--- src/rtl/count_run_scheduler_pkg.sv ---
// Shared state encoding and default sizes for the count-run scheduler.
// Optional abort feature is controlled by COUNT_RUN_ABORT_EN (see the top).
package count_run_pkg;

    localparam int DEF_NREQ  = 4;
    localparam int DEF_CNT_W = 6;

    typedef enum logic [1:0] {
        ST_IDLE = 2'd0,
        ST_RUN  = 2'd1,
        ST_DONE = 2'd2
    } state_t;

endpackage

--- src/rtl/count_run_scheduler_if.sv ---
// Requester/status bundle between client logic and the count-run scheduler.
// COUNT_RUN_ABORT_EN adds the abort request and the done_abort status.
interface count_run_scheduler_if
    import count_run_pkg::*;
#(
    parameter int NREQ  = DEF_NREQ,
    parameter int CNT_W = DEF_CNT_W
) ();

    logic [NREQ-1:0]         req_valid;
    logic [NREQ*CNT_W-1:0]   req_len;
    logic [NREQ-1:0]         req_ready;
    logic                    busy;
    logic [CNT_W-1:0]        count;
    logic                    done;
    logic [$clog2(NREQ)-1:0] done_id;

`ifdef COUNT_RUN_ABORT_EN
    logic abort;
    logic done_abort;

    modport master (
        output req_valid, req_len, abort,
        input  req_ready, busy, count, done, done_id, done_abort
    );

    modport slave (
        input  req_valid, req_len, abort,
        output req_ready, busy, count, done, done_id, done_abort
    );
`else
    modport master (
        output req_valid, req_len,
        input  req_ready, busy, count, done, done_id
    );

    modport slave (
        input  req_valid, req_len,
        output req_ready, busy, count, done, done_id
    );
`endif

endinterface

--- src/rtl/count_run_scheduler_rr_arbiter.sv ---
// Combinational round-robin picker: one-hot grant to the first request
// at or after ptr, wrapping modulo NREQ.
module rr_arbiter
    import count_run_pkg::*;
#(
    parameter int NREQ = DEF_NREQ
) (
    input  logic [NREQ-1:0]         req,
    input  logic [$clog2(NREQ)-1:0] ptr,
    output logic [NREQ-1:0]         gnt
);

    localparam int PW = $clog2(NREQ);

    logic          found;
    logic [PW:0]   pos;

    // Walk the ring starting at ptr; one spare bit keeps ptr+offset from overflowing.
    always_comb begin
        gnt   = '0;
        found = 1'b0;
        pos   = '0;
        for (int off = 0; off < NREQ; off++) begin
            pos = {1'b0, ptr} + (PW+1)'(off);
            if (pos >= (PW+1)'(NREQ)) begin
                pos = pos - (PW+1)'(NREQ);
            end
            if (!found && req[pos[PW-1:0]]) begin
                gnt[pos[PW-1:0]] = 1'b1;
                found            = 1'b1;
            end
        end
    end

endmodule

--- src/rtl/count_run_scheduler.sv ---
// Shares one up-counter between NREQ requesters, one run at a time (IDLE -> RUN -> DONE).
// Define COUNT_RUN_ABORT_EN to add the abort input and done_abort status.
module count_run_scheduler
    import count_run_pkg::*;
#(
    parameter int NREQ  = DEF_NREQ,
    parameter int CNT_W = DEF_CNT_W
) (
    input logic                  clock,
    input logic                  reset,
    count_run_scheduler_if.slave bus
);

    localparam int PW = $clog2(NREQ);

    state_t           state;
    state_t           state_next;
    logic [CNT_W-1:0] cnt;
    logic [CNT_W-1:0] len_q;
    logic [PW-1:0]    id_q;
    logic [PW-1:0]    ptr;
    logic [NREQ-1:0]  gnt;
    logic [PW-1:0]    gnt_id;
    logic [CNT_W-1:0] gnt_len;
    logic             accept;
    logic             last_count;
    logic             abort_hit;

    rr_arbiter #(.NREQ(NREQ)) u_arb (
        .req (bus.req_valid),
        .ptr (ptr),
        .gnt (gnt)
    );

    always_comb begin
        gnt_id  = '0;
        gnt_len = '0;
        for (int i = 0; i < NREQ; i++) begin
            if (gnt[i]) begin
                gnt_id  = PW'(i);
                gnt_len = bus.req_len[i*CNT_W +: CNT_W];
            end
        end
    end

    // Grants only exist in IDLE, and are forced low while reset is held.
    assign bus.req_ready = (state == ST_IDLE && reset) ? gnt : '0;
    assign accept        = (state == ST_IDLE) && (|gnt);
    assign last_count    = (cnt == len_q - CNT_W'(1));

`ifdef COUNT_RUN_ABORT_EN
    logic abort_q;

    assign abort_hit = bus.abort;

    always_ff @(posedge clock or negedge reset) begin
        if (!reset) begin
            abort_q <= 1'b0;
        end else if (accept) begin
            abort_q <= 1'b0;
        end else if (state == ST_RUN && bus.abort) begin
            abort_q <= 1'b1;
        end
    end

    assign bus.done_abort = (state == ST_DONE) && abort_q;
`else
    assign abort_hit = 1'b0;
`endif

    always_comb begin
        state_next = state;
        case (state)
            ST_IDLE: begin
                if (accept) begin
                    state_next = (gnt_len == '0) ? ST_DONE : ST_RUN;
                end
            end
            ST_RUN: begin
                if (abort_hit || last_count) begin
                    state_next = ST_DONE;
                end
            end
            ST_DONE: state_next = ST_IDLE;
            default: state_next = ST_IDLE;
        endcase
    end

    // Counter only advances while staying in RUN, so it freezes at len-1 or at the abort point.
    always_ff @(posedge clock or negedge reset) begin
        if (!reset) begin
            state <= ST_IDLE;
            cnt   <= '0;
            len_q <= '0;
            id_q  <= '0;
            ptr   <= '0;
        end else begin
            state <= state_next;
            if (accept) begin
                cnt   <= '0;
                len_q <= gnt_len;
                id_q  <= gnt_id;
                ptr   <= (gnt_id == PW'(NREQ-1)) ? '0 : gnt_id + PW'(1);
            end else if (state == ST_RUN && state_next == ST_RUN) begin
                cnt <= cnt + CNT_W'(1);
            end
        end
    end

    assign bus.busy    = (state != ST_IDLE);
    assign bus.count   = cnt;
    assign bus.done    = (state == ST_DONE);
    assign bus.done_id = id_q;

endmodule

--- src/flat_wrapper.sv ---
// flat-port wrapper written by rule: the top's interface ports become plain ports
module count_run_scheduler_flat import count_run_pkg::*;
#(
    parameter int NREQ  = DEF_NREQ,
    parameter int CNT_W = DEF_CNT_W
)
  (clock, reset, bus_req_valid, bus_req_len, bus_req_ready, bus_busy, bus_count, bus_done, bus_done_id);
  count_run_scheduler_if #(.NREQ(NREQ), .CNT_W(CNT_W)) bus_i ();
  input logic clock;
  input logic reset;
  input wire logic [$bits(bus_i.req_valid)-1:0] bus_req_valid;
  input wire logic [$bits(bus_i.req_len)-1:0] bus_req_len;
  output wire logic [$bits(bus_i.req_ready)-1:0] bus_req_ready;
  output wire logic [$bits(bus_i.busy)-1:0] bus_busy;
  output wire logic [$bits(bus_i.count)-1:0] bus_count;
  output wire logic [$bits(bus_i.done)-1:0] bus_done;
  output wire logic [$bits(bus_i.done_id)-1:0] bus_done_id;
  assign bus_i.req_valid = bus_req_valid;
  assign bus_i.req_len = bus_req_len;
  assign bus_req_ready = bus_i.req_ready;
  assign bus_busy = bus_i.busy;
  assign bus_count = bus_i.count;
  assign bus_done = bus_i.done;
  assign bus_done_id = bus_i.done_id;
  count_run_scheduler #(.NREQ(NREQ), .CNT_W(CNT_W)) u_core (.clock(clock), .reset(reset), .bus(bus_i));
endmodule
--- config.mk ---
export PLATFORM = asap7
export DESIGN_NAME = count_run_scheduler_flat
export DESIGN_NICKNAME = d
export VERILOG_FILES = /design/src/rtl/count_run_scheduler_pkg.sv /design/src/rtl/count_run_scheduler_if.sv /design/src/rtl/count_run_scheduler_rr_arbiter.sv /design/src/rtl/count_run_scheduler.sv /design/src/flat_wrapper.sv
export SDC_FILE = /design/constraint.sdc
export NUM_CORES = 1
export LEC_CHECK = 0
export BUFFER_PORTS_ARGS = -buffer_cell BUFx4_ASAP7_75t_R
export CAP_MARGIN = 20
export CORE_ASPECT_RATIO = 1.2
export CORE_MARGIN = 0.75
export CORE_UTILIZATION = 28
export CORNER = BC
export CTS_CLUSTER_SIZE = 24
export DETAILED_ROUTE_END_ITERATION = 7
export SYNTH_ARGS = -nofsm -noshare
export SYNTH_HDL_FRONTEND = slang
export SYNTH_SLANG_ARGS = --single-unit
--- constraint.sdc ---
# times in ps, capacitances in fF
create_clock -name clock -period 200 [get_ports clock]
set_clock_uncertainty 15 [all_clocks]
set_input_delay 30 -clock clock [delete_from_list [all_inputs] [get_ports clock]]
set_output_delay 30 -clock clock [all_outputs]
set_load 1 [all_outputs]
==> results.yml, run 1 <==
final_layout:
  design.final.nets: 318
  finalCoreUtilization_pct: 42.21
  layout-drive-gt1-share_pct: 55.05
  non_filler_instance_count_after_layout: 361
  antenna-diode-count: 0
  flow.area_growth_from_synthesis_pct: 48.26
  design_area_final_um2: 35.30
synth:
  synth_area_leader_cell: "DFFASRHQNx1_ASAP7_75t_R"
  ys_seq_elements: 18
  syn-instance-count: 185
  mappedNetlistArea_um2: 23.81
  yosysWarnings: 1
  synth_top_cell_area_share_pct: 28.66
  synth_seq_area_share_pct: 28.66
  synth.area.top_cells: "DFFASRHQNx1_ASAP7_75t_R 29%, AO32x1_ASAP7_75t_R 5.9%, OA21x2_ASAP7_75t_R 5.6%"
  synthesis.area_per_instance_um2: 0.1287
  synth.distinct_cells: 36
global_routing:
  globalRoute.busiestLayer: "M3"
  grt_start_max_net_pins: 19
  first_global_vias: 2149
  grt_remaining_overflow: 0
  grtUsagem3_pct: 13.97
  grt.m2_usage_pct: 13.45
  grt_util_m4_pct: 1.233
  grt_pass1_wl_um: 968
  gr-usage-all-layers_pct: 6.358
floorplan:
  fp-row-count: 37
  fp.coreArea_um2: 83.62
  die_h_um: 11.60
  dieArea_um2: 115.0
  start_util_pct: 28.47
  floorplan.io_pins: 44
  die_width_um: 9.917
routing:
  route.detailed.vias_per_inst: 6.111
  drt_iter0_markers: 31
  detail_route.wirelength_um: 577
  route.detailed.drc: 0
  wire_per_inst_um: 1.598
  drt-pass1-iter-count: 3
  vias: 2206
  route.antenna.remaining_nets: 0
sta:
  timing.final.crit_share_pct: 117.1
  setup-violations-final: 17
  setup_repair_after_global_routing_missed_its_margin: "true"
  remaining_max_slew_budget_at_the_tightest_pin_pct: 80.53
  fmax_ghz: 4.272
  final.hold.worst_slack_ps: 17.21
  final_critical_period_ps: 234.1
  hold_viol_final: 0
  worst_setup_margin_ps: -34.11
  setup_tns_ps: -291.6
  worst_slew_pin_slew_ps: 62.31
  slew_violations: 0
clock_tree:
  max-clock-path-buffers: 2
  cts_htree_levels: 1
  path_clk_slew_ps: 25
  cts-buffers-inserted: 3
  clkLatencyLatePin_ps: 34
  clock_root_buffer: "BUFx2_ASAP7_75t_R"
  number_of_clock_sinks_seen_by_cts: 18
  clock_tree_from_tritoncts: "done"
place:
  detailed_place_hpwl_um: 465
  port_buffers: 43
  place_congestion: 0.5714
  placed_cell_area_um2: 33.01
  pre_cts_ws_ps: -20.27
  placed_cells: 342
status:
  failed_checks: "negative setup slack"
  run_status: "complete, but fails checks"
critical_path:
  timing.critical_path.arrival_ps: 189
  cp-end-kind: "primary output"
  critical_path.cell_chain: "BUFx6f, INVx4, OR2x2, AO32x1, BUFx3, AND4x1, BUFx4f"
  worst-path-buf-inv: 4
  crit_path_top_delay_cell: "DFFASRHQNx1_ASAP7_75t_R"
  crit_path_max_incr_delay_ps: 45
  critical_path_class: "flop to primary output"
  setup.worst_path.start_class: "flop"
  cp_top_family: "buffers and inverters"
  worst-endpoint-required_ps: 155
  peak_fanout_along_the_critical_path: 7
min_path:
  worstHoldPathType: "input port to asynchronous set/reset pin"
pwr:
  power_density_nw_per_um2: 38170
  peakVddDrop_mv: 6.564
  total_power_mw: 1.347
  cellLeakagePower_nw: 21.70
run:
  count_of_max_cap_constraint_violations: 0
-- kinds of logic after synthesis --
kind of cell,share of synthesized area (%)
simple gates,29.15
compound gates,29.58
buf+inv,9.737
flops,28.66
xor+xnor,2.694
other cells,0.1837
-- state kept, by name, summed over array words and instances, names as in the netlist --
signal / cells
u_core.bus.count: 6
u_core.len_q: 6
u_core.bus.done_id: 2
u_core.ptr: 2
u_core.state: 2
-- placed cells by master, fill, tap and decap left out, drive strengths merged, types with 3 or more instances in the layout --
cell	count
TIEHI	18
XNOR2	3
NOR2	7
BUF	97
DFFASRHQN	18
OA211	9
AO32	12
OR3	5
AND2	11
AND4	11
AO21	4
OR4	14
OA21	13
AOI21	3
INV	20
AND3	14
OAI21	3
NAND2	8
-- cell type report --
type                            instances  area [µm²]
Inverter                               20      0.9914
Timing Repair Buffer                   93       9.200
Clock buffer                            4      0.3937
Fill cell                             450       48.32
Sequential cell                        18       6.823
Tap cell                               74       2.158
Multi-Input combinational cell        134       14.94
Tie cell                               18      0.7873
-- per-layer routing --
metal,routed length [µm],part of all wire [%],vias up
M7,0,0,-
M6,0,0,0
M5,18,3.1,0
M4,49,8.5,21
M3,302,52,136
M2,207,36,1164
M1,-,-,885
-- final timing paths --
| kind | startpoint | endpoint | slack (ps) | cells after the start |
|---|---|---|---|---|
| setup reg to reg | u_core.ptr[1] | u_core.state[0] | -32 | 8 |
| min in group clock | bus_req_len[6] | u_core.state[1] | 18 | 4 |
| hold / removal | reset | u_core.bus.count[2] | 17 | 3 |
| setup / recovery | u_core.ptr[1] | bus_req_ready[2] | -34 | 7 |
| max in group asynchronous | reset | u_core.len_q[1] | 136 | 3 |
| hold reg to reg | u_core.bus.done_id[1] | u_core.bus.done_id[1] | 35 | 2 |
-- power breakdown --
| group | total (mW) | leakage, nW | internal, mW | switching, mW |
|---|---|---|---|---|
| clock network | 0.0872 | 0.283 | 0.0428 | 0.0444 |
| registers | 0.282 | 2.09 | 0.225 | 0.0568 |
| logic | 0.978 | 19.3 | 0.562 | 0.416 |
| total | 1.35 | 21.7 | 0.830 | 0.517 |
-- worst register-to-register path, delay by kind of cell (launching register included) --
family,cells,stage delay (ps)
compound gates,3,66
simple gates,3,71
buf+inv,2,34
flops,1,45
-- what timing repair did --
action,CTS,global route
setup buffers,12,2
hold buffers,2,0
setup endpoints to repair,13,18
resized for setup,17,2
hold endpoints to repair,18,0
pin swaps,24,5
-- synth_stat cells, drive strengths merged --
| master | n |
|---|---|
| INV | 20 |
| DFFASRHQN | 18 |
| AND3 | 14 |
| OR4 | 14 |
| OA21 | 13 |
| AO32 | 12 |
| BUF | 12 |
| AND2 | 11 |
| AND4 | 11 |
| OA211 | 9 |
| NAND2 | 8 |
| NOR2 | 7 |
| OR3 | 5 |
| AO21 | 4 |
| AOI21 | 3 |
| OAI21 | 3 |
| XNOR2 | 3 |
| AO221 | 2 |
| AO22 | 2 |
| AO31 | 2 |
| OA22 | 2 |
| OAI22 | 2 |
| OR2 | 2 |
| AOI211 | 1 |
| AOI221 | 1 |
| OA31 | 1 |
| OR5 | 1 |
| TIEHI | 1 |
| XOR2 | 1 |
Power figures use the tool's default switching activity.
==> inputs of run 2 (changes only) <==
--- a/config.mk
+++ b/config.mk
@@ -13,6 +13,7 @@
 export CORNER = BC
 export CTS_CLUSTER_SIZE = 24
 export DETAILED_ROUTE_END_ITERATION = 7
+export PLACE_DENSITY = 0.51
 export SYNTH_ARGS = -nofsm -noshare
 export SYNTH_HDL_FRONTEND = slang
 export SYNTH_SLANG_ARGS = --single-unit
==> constraint.sdc (replaced) <==
# times in ps, capacitances in fF
create_clock -name clock -period 220 [get_ports clock]
set_clock_uncertainty 15 [all_clocks]
set_input_delay 33 -clock clock [delete_from_list [all_inputs] [get_ports clock]]
set_output_delay 33 -clock clock [all_outputs]
set_load 1 [all_outputs]
==> run 2 against run 1 <==
The run still ends with negative setup slack unresolved. Non-clock buffer count is 10 lower. Clock power shrank 8.8%. Global-route usage rose by 0.12 points. First-iteration DRC count grew 42%. Wire length up 4.0%. Clock-buffer cell count unchanged. Register-to-register slack better by 13 ps. Critical path type is now flop to flop. Critical endpoint is now u_core.state[0]. Largest power group unchanged. Highest routed layer unchanged.
==> results.yml, run 2 (same netlist as run 1, synthesis figures left out) <==
pwr:
  power.share.clock_pct: 6.8
  switchingPower_mw: 0.4605
  seq_power_share_pct: 22.5
  total_power_mw: 1.173
  power.combinational.fraction_pct: 70.7
  power_density_nw_per_um2: 34360
  p_sw_share_pct: 39.27
  internal_power_mw: 0.7123
  peakVddDrop_mv: 5.018
  cellLeakagePower_nw: 20.37
floorplan:
  fp-row-count: 37
  die_h_um: 11.60
  die_width_um: 9.917
  fp.coreArea_um2: 83.62
  floorplan.io_pins: 44
  dieArea_um2: 115.0
  start_util_pct: 28.47
place:
  detailed_place_hpwl_um: 489.7
  port_buffers: 43
  place_congestion: 0.5555
  placed_cells: 335
routing:
  route.detailed.vias_per_inst: 6.191
  vias: 2173
  wire_per_inst_um: 1.709
  drt_iter0_markers: 44
  route.antenna.remaining_nets: 0
  m4_length_um: 38
  detail_route.wirelength_um: 600
  route.m3.wl_um: 315
  drt-pass1-iter-count: 2
  wl_m2_um: 231
  route.detailed.drc: 0
final_layout:
  non_filler_instance_count_after_layout: 351
  layout.cells.most_common_list: "39 x BUFx4_ASAP7_75t_R, 31 x BUFx3_ASAP7_75t_R, 18 x DFFASRHQNx1_ASAP7_75t_R, 18 x TIEHIx1_ASAP7_75t_R"
  area.sequential_um2: 6.823
  multi_input_comb_area_um2: 14.76
  most_common_cell_after_layout_fill_and_taps_aside: "BUFx4_ASAP7_75t_R"
  antenna-diode-count: 0
  layout-drive-gt1-share_pct: 53.07
  fillCellCount: 469
  design.final.nets: 308
  flow.area_growth_from_synthesis_pct: 43.36
  finalCoreUtilization_pct: 40.82
sta:
  worst_setup_margin_ps: -19.29
  setup-violations-final: 8
  remaining_max_slew_budget_at_the_tightest_pin_pct: 84.93
  setup_repair_after_global_routing_missed_its_margin: "true"
  timing.final.crit_share_pct: 108.8
  worst_slew_pin_slew_ps: 48.23
  slew_violations: 0
  fmax_ghz: 4.179
  setup_tns_ps: -97.93
  final_critical_period_ps: 239.3
  final.hold.worst_slack_ps: 8.495
  hold_viol_final: 0
clock_tree:
  clock_root_buffer: "BUFx2_ASAP7_75t_R"
  number_of_clock_sinks_seen_by_cts: 18
  path_clk_slew_ps: 25
  cts_htree_levels: 1
  max-clock-path-buffers: 2
  clock_tree_from_tritoncts: "done"
  cts-buffers-inserted: 3
  clkLatencyLatePin_ps: 34
global_routing:
  gr-usage-all-layers_pct: 6.483
  first_global_vias: 2077
  grt_start_max_net_pins: 19
  grt_pass1_wl_um: 962
  grt_remaining_overflow: 0
status:
  failed_checks: "negative setup slack"
  run_status: "complete, but fails checks"
critical_path:
  worst-endpoint-required_ps: 238
  critical_path_class: "flop to flop"
  setup.worst_path.start_class: "flop"
  peak_fanout_along_the_critical_path: 6
  timing.critical_path.arrival_ps: 258
  cp-end-kind: "flop"
run:
  count_of_max_cap_constraint_violations: 0
min_path:
  worstHoldPathType: "input port to asynchronous set/reset pin"
[run 2: layout make-up]
class	count	area share, %
Tap cell	74	6.322
Sequential cell	18	19.99
Multi-Input combinational cell	134	43.23
Inverter	20	2.819
Timing Repair Buffer	83	24.18
Clock buffer	4	1.153
Tie cell	18	2.307
[run 2: power groups by stage]
stage	Combinational (mW)	Clock, mW	Sequential (mW)
3_5_place_dp	0.768	0	0.270
5_1_grt	0.865	0.0849	0.269
3_3_place_gp	0.770	0	0.269
4_1_cts	0.810	0.0815	0.264
6_report	0.830	0.0795	0.264
2_1_floorplan	0.592	0	0.257
[run 2: per-stage QoR]
step           worst slack, ps  cell area (µm²)
6_report                -19.29            34.13
5_1_grt                 -25.34            34.13
4_1_cts                 -20.79            33.81
3_5_place_dp            -4.852            32.40
3_3_place_gp            -2.208            32.40
2_1_floorplan           -2.559            24.57
[run 2: path summary, 6_finish.rpt]
path / from / to / slack (ps) / depth (start not counted)
min in group clock: bus_req_len[6] / u_core.state[1] / 25 / 4
hold reg to reg: u_core.bus.done_id[1] / u_core.bus.done_id[1] / 34 / 2
setup / recovery: u_core.ptr[1] / u_core.state[0] / -19 / 8
setup reg to reg: u_core.ptr[1] / u_core.state[0] / -19 / 8
max in group asynchronous: reset / u_core.bus.count[4] / 141 / 4
hold / removal: reset / u_core.bus.count[5] / 8 / 3
[run 2: critical path, cell delays in order (launching register included)]
cell and delay [ps]:
DFFASRHQNx1_ASAP7_75t_R 51, BUFx6f_ASAP7_75t_R 18, OAI21x1_ASAP7_75t_R 8, OA211x2_ASAP7_75t_R 29
BUFx6f_ASAP7_75t_R 15, AND2x4_ASAP7_75t_R 13, OR4x1_ASAP7_75t_R 26, OR4x1_ASAP7_75t_R 33
AO221x2_ASAP7_75t_R 27
[run 2: routing by layer]
| metal | GRT usage, % | share of wire, % | vias up |
|---|---|---|---|
| M1 | - | - | 865 |
| M7 | 0 | 0 | - |
| M5 | 2.039 | 2.5 | 0 |
| M6 | 0 | 0 | 0 |
| M4 | 1.268 | 6.3 | 14 |
| M2 | 13.82 | 39 | 1174 |
| M3 | 14.21 | 53 | 120 |
[run 2: repair_timing]
item                       CTS  global route
setup buffers                6             3
pin swaps                   22             4
hold endpoints to repair    18             0
resized for setup           10             1
setup endpoints to repair   10            11
hold buffers                 3             0
cloned                       0             0
==> inputs of run 3 (changes only) <==
--- a/config.mk
+++ b/config.mk
@@ -13,6 +13,7 @@
 export CORNER = BC
 export CTS_CLUSTER_SIZE = 24
 export DETAILED_ROUTE_END_ITERATION = 7
+export HOLD_SLACK_MARGIN = 12.0
 export PLACE_DENSITY = 0.51
 export SYNTH_ARGS = -nofsm -noshare
 export SYNTH_HDL_FRONTEND = slang
==> run 3 against run 2 <==
The flow still finishes with violations (negative setup slack). Critical path type unchanged. Power about the same. Register-to-register slack about the same. Largest power group unchanged. Setup slack improved by 0.32 ps. Core utilization decreased by 0.087 points. Largest cell class unchanged. Non-clock buffer count decreased by 1. Critical path depth unchanged. Clock-buffer cell count unchanged. Die area unchanged. Global-route usage about the same. Worst hold slack improved by 12 ps. Flip-flop and latch count unchanged. Via count decreased by 0.46%.
==> results.yml, run 3 (same netlist as run 1, synthesis figures left out) <==
final_layout:
  non_filler_instance_count_after_layout: 350
  antenna-diode-count: 0
  layout.cells.most_common_list: "39 x BUFx4_ASAP7_75t_R, 31 x BUFx3_ASAP7_75t_R, 18 x DFFASRHQNx1_ASAP7_75t_R, 18 x TIEHIx1_ASAP7_75t_R"
  layout-drive-gt1-share_pct: 52.90
  most_common_cell_after_layout_fill_and_taps_aside: "BUFx4_ASAP7_75t_R"
  flow.area_growth_from_synthesis_pct: 43.05
  design.final.nets: 307
place:
  place_congestion: 0.5555
  detailed_place_hpwl_um: 489.7
  placed_cells: 335
  port_buffers: 43
global_routing:
  globalRoute.busiestLayer: "M3"
  gr-usage-all-layers_pct: 6.533
  grt_remaining_overflow: 0
  grtUsagem3_pct: 14.37
  grt_pass1_wl_um: 966
  first_global_vias: 2074
  grt.m2_usage_pct: 13.85
  grt_start_max_net_pins: 19
  grt_util_m4_pct: 1.304
clock_tree:
  clkLatencyLatePin_ps: 35
  path_clk_slew_ps: 25
  cts_htree_levels: 1
  clock_tree_from_tritoncts: "done"
  cts-buffers-inserted: 3
  max-clock-path-buffers: 2
  clock_root_buffer: "BUFx2_ASAP7_75t_R"
  number_of_clock_sinks_seen_by_cts: 18
critical_path:
  reg2reg_from: "u_core.ptr[1]"
  worstRegToRegCells: 8
  reg2reg_slack_ps: -19
  rr_endpoint: "u_core.state[0]"
  peak_fanout_along_the_critical_path: 6
  critical_path_class: "flop to flop"
  timing.critical_path.arrival_ps: 258
  cp-end-kind: "flop"
  worst-endpoint-required_ps: 239
  endpoint: "u_core.state[0]"
  critical_path.startpoint: "u_core.ptr[1]"
  setup.worst_path.start_class: "flop"
floorplan:
  floorplan.io_pins: 44
  die_width_um: 9.917
  fp-row-count: 37
  die_h_um: 11.60
  start_util_pct: 28.47
  dieArea_um2: 115.0
  fp.coreArea_um2: 83.62
pwr:
  cellLeakagePower_nw: 20.33
  total_power_mw: 1.173
  peakVddDrop_mv: 5.019
  power_density_nw_per_um2: 34450
routing:
  route.detailed.drc: 0
  wl_m2_um: 230
  route.detailed.vias_per_inst: 6.180
  m4_length_um: 42
  drt-pass1-iter-count: 2
  detail_route.wirelength_um: 606
  vias: 2163
  route.m3.wl_um: 317
  wire_per_inst_um: 1.731
  drt_iter0_markers: 37
  route.antenna.remaining_nets: 0
sta:
  hold_viol_final: 0
  final_critical_period_ps: 239.0
  fmax_ghz: 4.185
  worst_setup_margin_ps: -18.97
  worst_slew_pin_slew_ps: 59.37
  slew_violations: 0
  setup_tns_ps: -99.68
  remaining_max_slew_budget_at_the_tightest_pin_pct: 81.45
  setup-violations-final: 9
  timing.final.crit_share_pct: 108.6
  setup_repair_after_global_routing_missed_its_margin: "true"
min_path:
  worstHoldPathType: "input port to asynchronous set/reset pin"
status:
  run_status: "complete, but fails checks"
  failed_checks: "negative setup slack"
run:
  count_of_max_cap_constraint_violations: 0
run 3: area by class of cell:
class                   count  area (µm²)
multi-input cells         134       14.76
fillers                   470       49.56
well taps                  74       2.158
tie cells                  18      0.7873
repair buffers             82       8.179
inverters                  20      0.9623
flip-flops and latches     18       6.823
clock buffers               4      0.3937
run 3: layer usage:
metal	up-vias	share of wire (%)
M4	14	6.9
M3	124	52
M7	-	0
M6	0	0
M2	1162	38
M5	0	2.5
M1	863	-
run 3: worst min path at each step:
stage	to	slack, ps
3_3_place_gp	u_core.bus.count[4]	27
2_1_floorplan	u_core.bus.count[0]	1
4_1_cts	u_core.bus.count[0]	22
6_report	u_core.bus.count[0]	20
5_1_grt	u_core.bus.count[0]	22
3_5_place_dp	u_core.bus.count[4]	26
run 3: per-stage QoR:
stage	cell area, µm²	util [%]	hold WS, ps	setup slack, ps
global placement	32.40	38.74	26.60	-2.208
finish	34.06	40.73	20.47	-18.97
floorplan	24.57	-	1.097	-2.559
detailed placement	32.40	38.74	26.34	-4.852
CTS	33.74	40.35	21.56	-20.67
global route	34.06	40.73	22.34	-25.19
run 3: report_power, final:
part / internal, mW / switching (mW)
Combinational: 0.468 / 0.361
Clock: 0.0389 / 0.0410
Sequential: 0.205 / 0.0591
run 3: what timing repair did:
item	in CTS	in global routing
hold buffers	2	0
endpoints found under the setup margin	10	11
pin swaps	22	4
hold endpoints to repair	18	0
resized for setup	10	1
setup buffers	6	3
run 3: worst max-delay path, cell delays in order, from the launching register on:
cell	delay, ps
DFFASRHQNx1_ASAP7_75t_R	51
BUFx6f_ASAP7_75t_R	18
OAI21x1_ASAP7_75t_R	8
OA211x2_ASAP7_75t_R	29
BUFx6f_ASAP7_75t_R	15
AND2x4_ASAP7_75t_R	13
OR4x1_ASAP7_75t_R	26
OR4x1_ASAP7_75t_R	33
AO221x2_ASAP7_75t_R	27
